File: config.mk
export PLATFORM = ihp-sg13g2
export DESIGN_NAME = button_emulator
export DESIGN_NICKNAME = d
export VERILOG_FILES = /design/src/rtl/button_emulator_pkg.sv /design/src/rtl/lfsr16.sv /design/src/rtl/button_emulator.sv
export SDC_FILE = /design/constraint.sdc
export NUM_CORES = 1
export LEC_CHECK = 0
export ABC_CLOCK_PERIOD_IN_PS = 2950
export BUFFER_PORTS_ARGS = -buffer_cell sg13g2_buf_4
export CAP_MARGIN = 0
export CORE_MARGIN = 17
export CORE_UTILIZATION = 50
export CTS_CLUSTER_SIZE = 6
export DETAILED_ROUTE_END_ITERATION = 8
export GPL_ROUTABILITY_DRIVEN = 0
export PLACE_DENSITY = 0.69
export SYNTH_ARGS = -nofsm -noshare
export SYNTH_HDL_FRONTEND = slang
export SYNTH_SLANG_ARGS = --single-unit
export TNS_END_PERCENT = 5
File: constraint.sdc
create_clock -name clk -period 2.95 [get_ports clk]
set_clock_uncertainty 0.2 [all_clocks]
set_input_delay 0.1475 -clock clk [delete_from_list [all_inputs] [get_ports clk]]
set_output_delay 0.1475 -clock clk [all_outputs]
set_load 0.02 [all_outputs]
File: src/rtl/button_emulator_pkg.sv
// Shared types and constants for the button press emulator.
package button_emulator_pkg;

   typedef enum logic [2:0] {
      S_IDLE,
      S_PRESS_HI,
      S_PRESS_LO,
      S_HOLD,
      S_REL_LO,
      S_REL_HI,
      S_FINISH
   } state_t;

   localparam int unsigned LFSR_W    = 16;
   localparam logic [15:0] LFSR_SEED = 16'hACE1;
   // Feedback taps 16,14,13,11 expressed as a bit mask over q[15:0].
   localparam logic [15:0] LFSR_TAPS = 16'hB400;

endpackage

File: src/rtl/lfsr16.sv
// Free-running 16-bit Fibonacci LFSR used as the bounce jitter source.
module lfsr16
   import button_emulator_pkg::*;
(
   input  logic              clk,
   input  logic              reset,
   output logic [LFSR_W-1:0] q
);

   always_ff @(posedge clk or negedge reset) begin
      if (!reset) q <= LFSR_SEED;
      else        q <= {q[LFSR_W-2:0], ^(q & LFSR_TAPS)};
   end

endmodule

File: src/rtl/button_emulator.sv
// Emulates one bouncy mechanical button press: press bounce, hold, release bounce.
module button_emulator
   import button_emulator_pkg::*;
#(
   parameter int unsigned CNT_W = 16,
   parameter int unsigned LEN_W = 8
) (
   input  logic             clk,
   input  logic             reset,
   input  logic             start,
   input  logic             abort,
   input  logic [CNT_W-1:0] hold_cycles,
   input  logic [3:0]       bounce_count,
   input  logic [LEN_W-1:0] bounce_len,
   input  logic [LEN_W-1:0] jitter_mask,
   output logic             button,
   output logic             busy,
   output logic             done,
   output logic [7:0]       press_count
);

   localparam int unsigned PH_W = LEN_W + 1;

   state_t           state, state_nxt;
   logic [CNT_W-1:0] cfg_hold, hold_cnt, hold_cnt_nxt, hold_src, hold_load;
   logic [3:0]       cfg_bc, pair_cnt, pair_cnt_nxt, bc_src;
   logic [LEN_W-1:0] cfg_len, cfg_mask, len_src, mask_src;
   logic [PH_W-1:0]  phase_cnt, phase_cnt_nxt, half_len, half_load;
   logic [LFSR_W-1:0] lfsr_q;
   logic             accept;
   logic             button_nxt, busy_nxt, done_nxt;
   logic             unused_lfsr;

   lfsr16 u_lfsr (
      .clk   (clk),
      .reset (reset),
      .q     (lfsr_q)
   );

   assign unused_lfsr = ^lfsr_q[LFSR_W-1:LEN_W];

   // In IDLE the first phase length is taken from the live inputs, later from the latched copy.
   assign accept   = (state == S_IDLE) && start && !abort;
   assign len_src  = (state == S_IDLE) ? bounce_len   : cfg_len;
   assign mask_src = (state == S_IDLE) ? jitter_mask  : cfg_mask;
   assign hold_src = (state == S_IDLE) ? hold_cycles  : cfg_hold;
   assign bc_src   = (state == S_IDLE) ? bounce_count : cfg_bc;

   always_comb begin
      half_len = PH_W'(len_src) + PH_W'(lfsr_q[LEN_W-1:0] & mask_src);
      if (half_len == '0) half_len = PH_W'(1);
      half_load = half_len - PH_W'(1);
      hold_load = (hold_src == '0) ? '0 : hold_src - CNT_W'(1);
   end

   always_ff @(posedge clk or negedge reset) begin
      if (!reset) state <= S_IDLE;
      else        state <= state_nxt;
   end

   always_comb begin
      state_nxt     = state;
      phase_cnt_nxt = phase_cnt;
      hold_cnt_nxt  = hold_cnt;
      pair_cnt_nxt  = pair_cnt;
      if (abort && (state != S_IDLE)) begin
         state_nxt = S_IDLE;
      end else begin
         case (state)
            S_IDLE: if (accept) begin
               pair_cnt_nxt = bc_src;
               if (bc_src == '0) begin
                  state_nxt    = S_HOLD;
                  hold_cnt_nxt = hold_load;
               end else begin
                  state_nxt     = S_PRESS_HI;
                  phase_cnt_nxt = half_load;
               end
            end
            S_PRESS_HI, S_REL_LO: begin
               if (phase_cnt == '0) begin
                  state_nxt     = (state == S_PRESS_HI) ? S_PRESS_LO : S_REL_HI;
                  phase_cnt_nxt = half_load;
               end else begin
                  phase_cnt_nxt = phase_cnt - PH_W'(1);
               end
            end
            S_PRESS_LO: begin
               if (phase_cnt != '0) begin
                  phase_cnt_nxt = phase_cnt - PH_W'(1);
               end else if (pair_cnt <= 4'd1) begin
                  state_nxt    = S_HOLD;
                  hold_cnt_nxt = hold_load;
                  pair_cnt_nxt = cfg_bc;
               end else begin
                  state_nxt     = S_PRESS_HI;
                  phase_cnt_nxt = half_load;
                  pair_cnt_nxt  = pair_cnt - 4'd1;
               end
            end
            S_HOLD: begin
               if (hold_cnt != '0) begin
                  hold_cnt_nxt = hold_cnt - CNT_W'(1);
               end else if (cfg_bc == '0) begin
                  state_nxt = S_FINISH;
               end else begin
                  state_nxt     = S_REL_LO;
                  phase_cnt_nxt = half_load;
               end
            end
            S_REL_HI: begin
               if (phase_cnt != '0) begin
                  phase_cnt_nxt = phase_cnt - PH_W'(1);
               end else if (pair_cnt <= 4'd1) begin
                  state_nxt = S_FINISH;
               end else begin
                  state_nxt     = S_REL_LO;
                  phase_cnt_nxt = half_load;
                  pair_cnt_nxt  = pair_cnt - 4'd1;
               end
            end
            S_FINISH: state_nxt = S_IDLE;
            default:  state_nxt = S_IDLE;
         endcase
      end
   end

   // Outputs are decoded from the next state so they are registered without extra latency.
   always_comb begin
      button_nxt = 1'b0;
      busy_nxt   = 1'b0;
      done_nxt   = 1'b0;
      if (state_nxt != S_IDLE) busy_nxt = 1'b1;
      case (state_nxt)
         S_PRESS_HI, S_HOLD, S_REL_HI: button_nxt = 1'b1;
         S_FINISH:                     done_nxt   = 1'b1;
         default:                      ;
      endcase
   end

   always_ff @(posedge clk or negedge reset) begin
      if (!reset) begin
         button      <= 1'b0;
         busy        <= 1'b0;
         done        <= 1'b0;
         press_count <= '0;
         phase_cnt   <= '0;
         hold_cnt    <= '0;
         pair_cnt    <= '0;
         cfg_hold    <= '0;
         cfg_bc      <= '0;
         cfg_len     <= '0;
         cfg_mask    <= '0;
      end else begin
         button    <= button_nxt;
         busy      <= busy_nxt;
         done      <= done_nxt;
         phase_cnt <= phase_cnt_nxt;
         hold_cnt  <= hold_cnt_nxt;
         pair_cnt  <= pair_cnt_nxt;
         if (done_nxt) press_count <= press_count + 8'd1;
         if (accept) begin
            cfg_hold <= hold_cycles;
            cfg_bc   <= bounce_count;
            cfg_len  <= bounce_len;
            cfg_mask <= jitter_mask;
         end
      end
   end

endmodule

# Word-level counts from Yosys, hierarchy flattened
# Index checks and enable logic that the tools add are counted.
[totals] in_bits=40 regBits=95
[op_classes] reduce_logical=24 bitwise=2 addsub=7 eq_ne=20 muxes=41 order_cmp=1
[op_table] cell="two-way mux 16 bit" n=7
[op_table] cell="two-way mux 9 bit" n=8
[op_table] cell="case mux 16 bit (3 select lines)" n=1
[op_table] cell="case mux 9 bit (4 select lines)" n=1
[op_table] cell="subtractor 16 x 1 -> 16 bit (second input constant)" n=2
[op_table] cell="two-way mux 4 bit" n=6
[op_table] cell="two-way mux 3 bit" n=7
[op_table] cell="zero test 9 bit" n=2
[op_table] cell="inequality test 2 bit (second input constant)" n=9
[op_table] cell="subtractor 9 x 1 -> 9 bit (second input constant)" n=2
[op_table] cell="zero test 16 bit" n=1
[op_table] cell="two-way mux 8 bit" n=2
[op_table] cell="nonzero test 16 bit" n=1
[op_table] cell="XOR reduction 16 bit" n=1
[op_table] cell="case mux 3 bit (5 select lines)" n=1
[op_table] cell="AND reduction 7 bit" n=2
[op_table] cell="equality test 3 bit (second input constant)" n=4
[op_table] cell="case mux 4 bit (3 select lines)" n=1
[op_table] cell="nonzero test 3 bit" n=4
[op_table] cell="adder 8 x 8 -> 9 bit" n=1
[op_table] cell="equality test 3 x 2 -> 1 bit (second input constant)" n=3
[op_table] cell="nonzero test 9 bit" n=1
[op_table] cell="adder 8 x 1 -> 8 bit (second input constant)" n=1
[op_table] cell="AND 8 bit" n=1
[op_table] cell="16 further kinds" n=26

# Logic depth before layout (Yosys ltp)
# Gate-level depths: netlist of the first run.
[depth] depth_word=10 depth_mapped=15 depth_no_buf=10

# By module
# A second synthesis of the first run with hierarchy kept.
[hier_totals] hier_cells=685 area_unflattened_um2=10927.2
[modules_own_cells] mod="button_emulator" n_inst=1 area_per_inst_um2=10034.5 cells_each=654 seq_area_each_um2=3821.1
[modules_own_cells] mod="lfsr16" n_inst=1 area_per_inst_um2=892.7 cells_each=31 seq_area_each_um2=783.8

# Worst setup path after synthesis of the first run
# Ideal clock, no wire load.
[synth_path] path_type="reg2reg" startpoint="register, netlist name button" endpoint="register phase_cnt[2]" stages_incl_launch_ff=14 arrival_time_ns=1.859 t_required_ns=2.611 slack_ns=0.752 path_buffers=3 cell_sequence="dfrbpq_1 buf_8 nor3_2 mux2_1 a22oi_1 buf_4 o21ai_1 a221oi_1 buf_4 and4_1 nand3_1 a21oi_1 xor2_1 a221oi_1"
[synth_lines] element="end signal: assignment" line="button_emulator.sv:158" source="phase_cnt <= phase_cnt_nxt;"
[synth_lines] element="end: declaration" line="button_emulator.sv:28" source="logic [PH_W-1:0] phase_cnt, phase_cnt_nxt, half_len, half_load;"

# Worst setup path in the final report of the first run
[layout_path] startpoint="register state[2]" endpoint="register hold_cnt[14]"
[layout_between] elab_chain_len=7 elab_cells_between_ends=26 cone_classes="add/sub: 1; eq/ne: 7; mux: 8; bitwise: 1; reduce/logical: 9"
[layout_lines] element="start: declaration" line="button_emulator.sv:24" source="state_t state, state_nxt;"
[layout_lines] element="start signal: assignment" line="button_emulator.sv:58" source="else state <= state_nxt;"
[layout_lines] element="zero test 3 bit"
[layout_lines] element="two-way mux 16 bit" line="button_emulator.sv:46" source="assign hold_src = (state == S_IDLE) ? hold_cycles : cfg_hold;"
[layout_lines] element="subtractor 16 x 1 -> 16 bit or zero test 16 bit (tied branches)" line="button_emulator.sv:53" source="hold_load = (hold_src == '0) ? '0 : hold_src - CNT_W'(1);"
[layout_lines] element="two-way mux 16 bit" line="button_emulator.sv:53"
[layout_lines] element="two-way mux 16 bit, on equally long branches" line="button_emulator.sv:91, button_emulator.sv:72"
[layout_lines] element="two-way mux 16 bit, on equally long branches" line="button_emulator.sv:89, button_emulator.sv:70"
[layout_lines] element="case mux 16 bit (3 select lines)" line="button_emulator.sv:69" source="case (state)"
[layout_lines] element="end signal: assignment" line="button_emulator.sv:159" source="hold_cnt <= hold_cnt_nxt;"
[layout_lines] element="end: declaration" line="button_emulator.sv:25" source="logic [CNT_W-1:0] cfg_hold, hold_cnt, hold_cnt_nxt, hold_src, hold_load;"
# Several ways; a longest one is shown, not always the timed one. The select of a mux whose other input is x is not followed.
# A chain may end at the register's enable or synchronous reset.

==> results of run 1 <==
==> routing by layer <==
layer,up-vias,GRT usage (%),routed length (microns),share of wire [%]
Metal5,-,0,11,0.060
Metal4,6,0,370,2.0
Metal3,93,12.2,7700,42
Metal2,2248,21.2,10400,56
Metal1,2553,-,-,-
==> state kept, by name, indices dropped and copies added, names as in the netlist, 2 cells and up <==
register / cells
hold_cnt: 16
cfg_bc: 4
cfg_hold: 16
cfg_mask: 8
pair_cnt: 4
cfg_len: 8
phase_cnt: 9
u_lfsr.q: 16
press_count: 8
state: 2
==> how the worst min path moves through the flow <==
stage	slack [ps]	to	from
2_1_floorplan	-20	u_lfsr.q[9]	u_lfsr.q[8]
3_3_place_gp	-20	u_lfsr.q[9]	u_lfsr.q[8]
3_5_place_dp	-10	u_lfsr.q[9]	u_lfsr.q[8]
4_1_cts	10	u_lfsr.q[11]	u_lfsr.q[10]
5_1_grt	20	u_lfsr.q[11]	u_lfsr.q[10]
6_report	10	u_lfsr.q[11]	u_lfsr.q[10]
==> synth_stat cells, types with 4 or more instances <==
cell type and count:
sg13g2_nor3_1 22, sg13g2_buf_1 16, sg13g2_nor2_1 46, sg13g2_xnor2_1 23
sg13g2_a22oi_1 18, sg13g2_mux2_1 63, sg13g2_a21o_1 8, sg13g2_nand2_1 46
sg13g2_inv_1 22, sg13g2_nand2b_1 18, sg13g2_nor2b_1 16, sg13g2_dfrbpq_1 94
sg13g2_xor2_1 11, sg13g2_and2_1 25, sg13g2_or3_1 5, sg13g2_nand2_2 4
sg13g2_nand3_1 23, sg13g2_mux2_2 4, sg13g2_a21oi_1 34, sg13g2_nand4_1 9
sg13g2_o21ai_1 69, sg13g2_a221oi_1 13, sg13g2_buf_4 10, sg13g2_nor3_2 4
sg13g2_or2_1 6
==> stage by stage <==
step | hold slack (ps) | total power (W) | std cells | instance area (sq um)
final | 13.1 | 0.00537 | 761 | 12600
after global routing | 19.2 | 0.00565 | 761 | 12600
after CTS | 14.0 | 0.00538 | 759 | 12600
after detailed placement | -13.7 | 0.00413 | 699 | 11100
after global placement | -15.3 | 0.00409 | 699 | 11100
after floorplan | -16.4 | 0.00385 | 634 | 10500
==> timing repair <==
action                                 CTS  global route
setup buffers                            0             2
hold buffers                            41             0
endpoints found under the hold margin   46             0
setup endpoints to repair                0             2
==> worst register-to-register path, delay by kind of cell, from the launching register on <==
kind            cells  stage delay, ps
simple gates        6            1030
buf+inv             3             560
flops               1             240
mux                 1             230
compound gates      2             200
==> power by group through the flow <==
stage	clock network, W	logic, W	registers [W]
4_1_cts	0.00122	0.00164	0.00253
5_1_grt	0.00126	0.00182	0.00257
3_5_place_dp	0	0.00159	0.00254
6_report	0.00120	0.00164	0.00253
2_1_floorplan	0	0.00137	0.00248
3_3_place_gp	0	0.00156	0.00253
==> kinds of logic after synthesis <==
logic type / after synthesis
AO/OA/AOI/OAI: 143
XOR/XNOR: 34
buffers and inverters: 56
flip-flops: 94
multiplexers: 67
AND/OR/NAND/NOR: 240
==> final cells by class <==
cell class | count | area, sq um | share of cell area [%]
inverter | 23 | 131 | 1.04
sequential | 94 | 4600 | 36.6
clock buffer | 17 | 749 | 5.96
timing repair buffer | 141 | 1760 | 14.0
clock inverter | 2 | 10.9 | 0.0866
multi-input combinational | 484 | 5310 | 42.3
==> results.txt, run 1 <==
- Flip-flop cell with the highest count after synthesis: sg13g2_dfrbpq_1
- CP delay by family, top: simple AND/OR/NAND/NOR gates
- Post-synthesis mux area share: 11.7%
* Path depth of the worst reg2reg path: 12
* Startpoint of the most critical setup path: state[2]
* Post-detailed-route via-to-cell ratio: 6.44
- Timing would allow up to 0.384 GHz.
- Placeable core region: 0.0201 sq mm
* Fraction of layout instances using a drive strength above 1: 11.6%
- Across the run, the number of max-cap violations was 0.
- In this run the tightest slew margin relative to its limit is 82.7%.
* Count of clock tree sinks: 94
- After synthesis, the mean cell area works out to 16.5 sq um.
* Capturing element of the worst setup path: hold_cnt[14]
- The analysis attributes to net switching a power of 0.00144 W.
* Syn nets: approximately 670
- Buffer type at the clock tree root: sg13g2_buf_8
* Cell-internal power: just under 0.004 W
* Synthesis Warnings: 1
* Data arrival time of the worst path: around 2600 ps
- The worst-case IR drop observed on VDD is 0.00389 V.
- Of all nets on the critical path, the largest fanout is 8.
- For this configuration, the core starts out at a cell density of 51.9%.
- The worst path meets setup with 348 ps of slack.
- The floorplan step defined a die boundary enclosing 0.0319 sq mm.
- In this run the horizontal extent of the chip is 179 microns.
- Count of instances resized after the clock tree is built: 0
- After floorplanning, the core was divided into 37 placement rows.
- The number of antenna violations at the first check in global routing is 0.
- Status: complete, but fails checks
- Of the total power, the share spent switching nets is 26.8%.
* Number of inserted diodes: 0
* Buffers on Ports: 50
* Setup repair after global routing missed its margin: no
- In this run, the number of DRC markers left after iteration 0 of detailed routing was 331.
- The worst setup path is launched from a flip-flop.
- Total of fill cells in the finished design: 989
* Clock transition at the registers of the reported paths: 30 ps
* Total stage count of the critical path: 12
- Sequential share of the synthesized area: 44.1%
- CTS HTree Levels: 4
- In this run the vertical extent of the chip is around 180 microns.
- Setup Total Neg Slack: 0 ps
- The biggest area contributor in the post-synthesis netlist is sg13g2_dfrbpq_1.
- Total overflow reported by the global router: 0
* Buffer levels on the longest clock path: 2
- Relative contribution of sequential cells to total power: between 40 and 50%
* Yosys top cell area share: ~44%
* CTS tree: built
* Delay of the slowest critical-path stage: 240 ps
- Setup violations remaining at the end of the flow were counted as 0.
- Combinational family with the most area after synthesis: simple AND/OR/NAND/NOR gates
- The worst register-to-register path ends at hold_cnt[14].
- Final clock period utilization by the worst path: between 80% and 90%
- Together, buffers and inverters on the worst path number 3.
- In the final design database the tool counted 801 nets.
- Worst setup slack before clock tree synthesis: 239 ps
- Detailed-routing iteration count for the pre-antenna-repair pass: 5
* Fraction of the mapped netlist area in compound gates: 13.7%
- At the pin with the least slew margin, the transition time is between 400 and 500 ps.
- Maximum number of pins on one net before global-route repair: 17
* Final standard cell utilization of the core: 62.4%
* Number of buffers inserted during clock tree synthesis: 17
- Gate count after technology mapping: 634
- Area grow syn2layout: 20.2%
- Critical path data required time: slightly below 3000 ps
- Of the total power, the clock network draws 22.3%.
- CP max stage cell: sg13g2_dfrbpq_1
- Pin placement for this block handled about 50 I/O pins.
- Counting I/O delays and the setup requirement, the final critical path takes roughly 2600 ps.
- Ranking of synthesized cells by area: sg13g2_dfrbpq_1 (44%), sg13g2_mux2_1 (11%), sg13g2_o21ai_1 (6.0%)
* Hold Path Depth: 0
- Combinational cells account for 30.6% of the total power.
- Via count: slightly below 5,000
- Violated checks: fanout limit
- Gr usage total: 8.12%
- First-pass GRT wire length: approximately 30,000 microns
- Power density relative to cell area: 427 mW/mm^2
- By startpoint and endpoint, the worst setup path is classified as flip-flop to flip-flop.
- Across all register-to-register paths, the minimum setup slack is 350 ps.
* Cells along the critical path: or3_1, buf_1, mux2_1, nor3_1, nand4_1, buf_1, nor3_2, nand3_1, and2_1, buf_1, a22oi_1, o21ai_1
- After synthesis the cells add up to 0.0105 sq mm.
* Count of unresolved DRC violations after routing: 0
- Clock network latency to the later pin of the worst-skew pair: 300 ps
* Tapcells: 0
- In this run the critical register-to-register path is launched from state[2].
* Wire length reported by the detailed router: 18,500 microns
- Most frequent cells in the layout: sg13g2_dfrbpq_1 (94), sg13g2_o21ai_1 (69), sg13g2_mux2_1 (63)
- The count of nets left with antenna violations once routing finished came out at 0.
- The number of max-slew violations in the final report came to 0.
* Synthesis-stage register bit count: 94
- Number of failing hold endpoints at the final stage: 0
- The min-delay analysis places its worst path in the category flip-flop to flip-flop.
- Cell seen most often among critical-path stages: sg13g2_buf_1
- The worst setup path is captured at a flip-flop.
- The synthesized netlist contains 37 unique library cells.
- Post-DP HPWL: 14,100 microns
- Simple-Gate Fraction of Synth Area: between 20% and 30%
- Number of global-route vias before repair: about 5,000
- Synthesized-area fraction occupied by xor and xnor cells: 4.72%
- Leakage power of the design: around 570 nW
- After detailed routing, the average wire length per cell comes to 24.3 microns.
- Most common library cell in the layout ignoring fill and taps: sg13g2_dfrbpq_1
- Max-fanout violation count: 1
Power figures use the tool's default switching activity.
==> run 2: changes to the inputs <==
REMOVE_ABC_BUFFERS = 1   (was not set)
TNS_END_PERCENT = 100   (was 5)
==> run 2 against run 1 <==
The run still ends with fanout limit unresolved. Final area down 0.19%. Hold slack about the same. Combinational power about the same. Setup slack better by 45 ps. Critical path depth down 2. Wire length down 0.52%. Utilization down 0.12 points. Cell count down 0.26%. First-iteration DRC count up 11%. Flip-flop and latch count unchanged. Largest cell class unchanged. Largest power group unchanged.
==> results.txt, run 2 (synthesized netlist as in run 1, its figures left out) <==
- The area used by sequential logic in the layout came to 0.00460 sq mm (unchanged).
- Gr usage total: 8.05% (-0.062 points)
- The cell count of the worst reg-to-reg path was 10 (-2).
- The total number of vias came to 4,917 (+0.35%).
* Maximum number of pins on one net before global-route repair: 17 (unchanged)
* Routing usage on Metal2: 20.8% (-0.47 points)
- Path type of the worst min-delay path: flip-flop to flip-flop
* Max-fanout violation count: 1 (unchanged)
- Routing usage on Metal4: 0.155% (+0.16 points)
- Total of fill cells in the finished design: 1,012 (+2.3%)
- The checks that failed: fanout limit.
* Delay of the slowest critical-path stage: 320 ps (+80 ps)
- Cell seen most often among critical-path stages: sg13g2_a221oi_1
- Setup repair after global routing missed its margin: no
- The worst endpoint data arrival time came to 2510 ps (-60 ps).
- The via-per-instance ratio was 6.48 (+0.61%).
- The clock transition at the register clock pins on the worst setup and hold paths after CTS is 30 ps (about the same).
- The number of max-slew violations in the final report was 0 (unchanged).
- Number of buffers inserted during clock tree synthesis: 17 (unchanged)
- The number of buffer cells added on primary ports came to 50 (unchanged).
- STA classifies the critical path startpoint as a flip-flop.
* Measured slew at the worst slew-check pin: 397 ps (-36.2 ps)
- PnR Total Power: 0.00537 W (about the same)
* Power density relative to cell area: 428 mW/mm^2 (+0.29%)
* Status: complete, but fails checks
- The area occupied by multi-input gates was 0.00531 sq mm (unchanged).
- Effective utilization at floorplan: 51.9% (unchanged)
- Number of inserted diodes: 0 (unchanged)
* Buffer levels on the longest clock path: 2 (unchanged)
* Final setup violation count: 0 (unchanged)
- The clock latency at the later pin of the worst-skew pair came to 300 ps (about the same).
- The number of antenna violations at the first check in global routing was 0 (unchanged).
* Post-DP HPWL: 14,100 microns (-0.33%)
- ANT nets after route: 0 (unchanged)
* Final clock period utilization by the worst path: 86.7% (-1.5 points)
- The number of top-level design ports was 51 (unchanged).
- Worst slew margin relative to its limit: 84.2% (+1.4 points)
* First DRT Iteration DRCs: 366 (+11%)
* Kind of end point of the critical path: flip-flop
* Cells along the critical path: nor3_2, mux2_1, a22oi_1, o21ai_1, a221oi_1, and4_1, nand3_1, a21oi_1, xor2_1, a221oi_1
* Site Rows: 37 (unchanged)
* FMAX: 0.391 GHz (+1.8%)
- Leakage power of the design: 567 nW (-0.99%)
- NumNets Final: 799 (-0.25%)
* Routed len/inst: 24.2 microns (-0.26%)
* Hold Path Depth: 0 (unchanged)
- Die height: 179 microns (unchanged)
* CTS tree: built
* Critical path data required time: 2900 ps (-20 ps)
* Max-cap check violation count: 0 (unchanged)
- The worst setup path is of the flip-flop to flip-flop kind.
* Detailed-routing iteration count for the pre-antenna-repair pass: 4 (-1)
- Leaving out fill and tap cells, the most frequent cells in the layout are sg13g2_dfrbpq_1 (94), sg13g2_o21ai_1 (69), sg13g2_mux2_1 (63).
* Placeable core region: 0.0201 sq mm (unchanged)
- The setup TNS came to 0 ps (unchanged).
- The die area came to 0.0319 sq mm (unchanged).
- First-pass GRT wire length: 30,400 microns (-0.52%)
* Horizontal die dimension: 179 microns (unchanged)
* Final period demand of the worst path: 2560 ps (-45.4 ps)
* Area grow syn2layout: 20.0%
* Count of clock tree sinks: 94 (unchanged)
- The aggregate routed wire length is 18,400 microns (-0.52%).
- Count of instances resized after the clock tree is built: 0 (unchanged)
- CTS HTree Levels: 4 (unchanged)
- The total number of tap cells is 0 (unchanged).
- Fraction of layout instances using a drive strength above 1: 11.6% (+0.030 points)
- For this design, the slowest cell found on the critical path is sg13g2_nor3_2.
* Peak ir drop on the vdd network: 0.0121 V (+210%)
- Busiest metal layer after global routing: Metal2
- The library cell used most frequently in the layout, excluding fill and tap cells, is sg13g2_dfrbpq_1.
- The via count of the first global-routing pass came to 5,060 (+2.2%).
* Leading registers by flop count: cfg_hold: 16 flops, hold_cnt: 16 flops, u_lfsr.q: 16 flops
- Total overflow reported by the global router: 0 (unchanged)
- Routing usage on Metal3: 12.3% (+0.022 points)
- Top fanout value on the critical path: 8 (unchanged)
- The number of DRC violations after detailed routing came to 0 (unchanged).
- The tree is rooted in a sg13g2_buf_8.
- Number of failing hold endpoints at the final stage: 0 (unchanged)
## run 2: cell count changes in the layout (fill, tap and decap cells not counted)
| cell | delta |
|---|---|
| sg13g2_buf_1 | -1 |
| sg13g2_dlygate4sd3_1 | -1 |
## run 2: critical path, delay by kind of cell (launching register included)
family           cells  cell delay [ps]
AO/OA/AOI/OAI        5              910
AND/OR/NAND/NOR      3              740
flip-flops           1              240
multiplexers         1              240
XOR/XNOR             1               80
## run 2: layer usage
layer / wire (microns) / up-vias
Metal1: - / 2555
Metal2: 10000 / 2237
Metal3: 7730 / 123
Metal4: 598 / 2
Metal5: 5 / -
## run 2: path summary, 6_finish.rpt
path / startpoint / to / slack (ps)
max in group asynchronous: reset / cfg_hold[12] / 1520
max: button / phase_cnt[2] / 390
max reg2reg: button / phase_cnt[2] / 390
min in group asynchronous: reset / cfg_len[7] / 240
min reg2reg: u_lfsr.q[10] / u_lfsr.q[11] / 10
min: u_lfsr.q[10] / u_lfsr.q[11] / 10
## run 2: layout make-up
cell class | instances | area share, %
inverters | 23 | 1.04
clock buffers | 17 | 5.97
flip-flops and latches | 94 | 36.7
clock inverters | 2 | 0.0868
multi-input cells | 484 | 42.3
repair buffers | 139 | 13.8
## run 2: repair_timing
item | in CTS | in global routing
hold endpoints to repair | 48 | 0
hold buffers | 40 | 0
setup buffers | 0 | 0
endpoints found under the setup margin | 0 | 0
## run 2: stage by stage
step | area, sq um | setup WS [ps] | hold WS [ps] | std cells | util, %
global route | 12500 | 156 | 20.4 | 759 | 62.3
CTS | 12500 | 402 | 14.0 | 759 | 62.3
finish | 12500 | 393 | 13.1 | 759 | 62.3
detailed placement | 11100 | 430 | 6.08 | 700 | 55.3
floorplan | 10000 | -870 | -16.4 | 601 | -
global placement | 11100 | 501 | 2.80 | 700 | 55.3
## run 2: power by group
group / switching [W] / internal (W)
Sequential: 0.000228 / 0.00231
Clock: 0.000377 / 0.000813
Combinational: 0.000842 / 0.000807
Total: 0.00145 / 0.00393
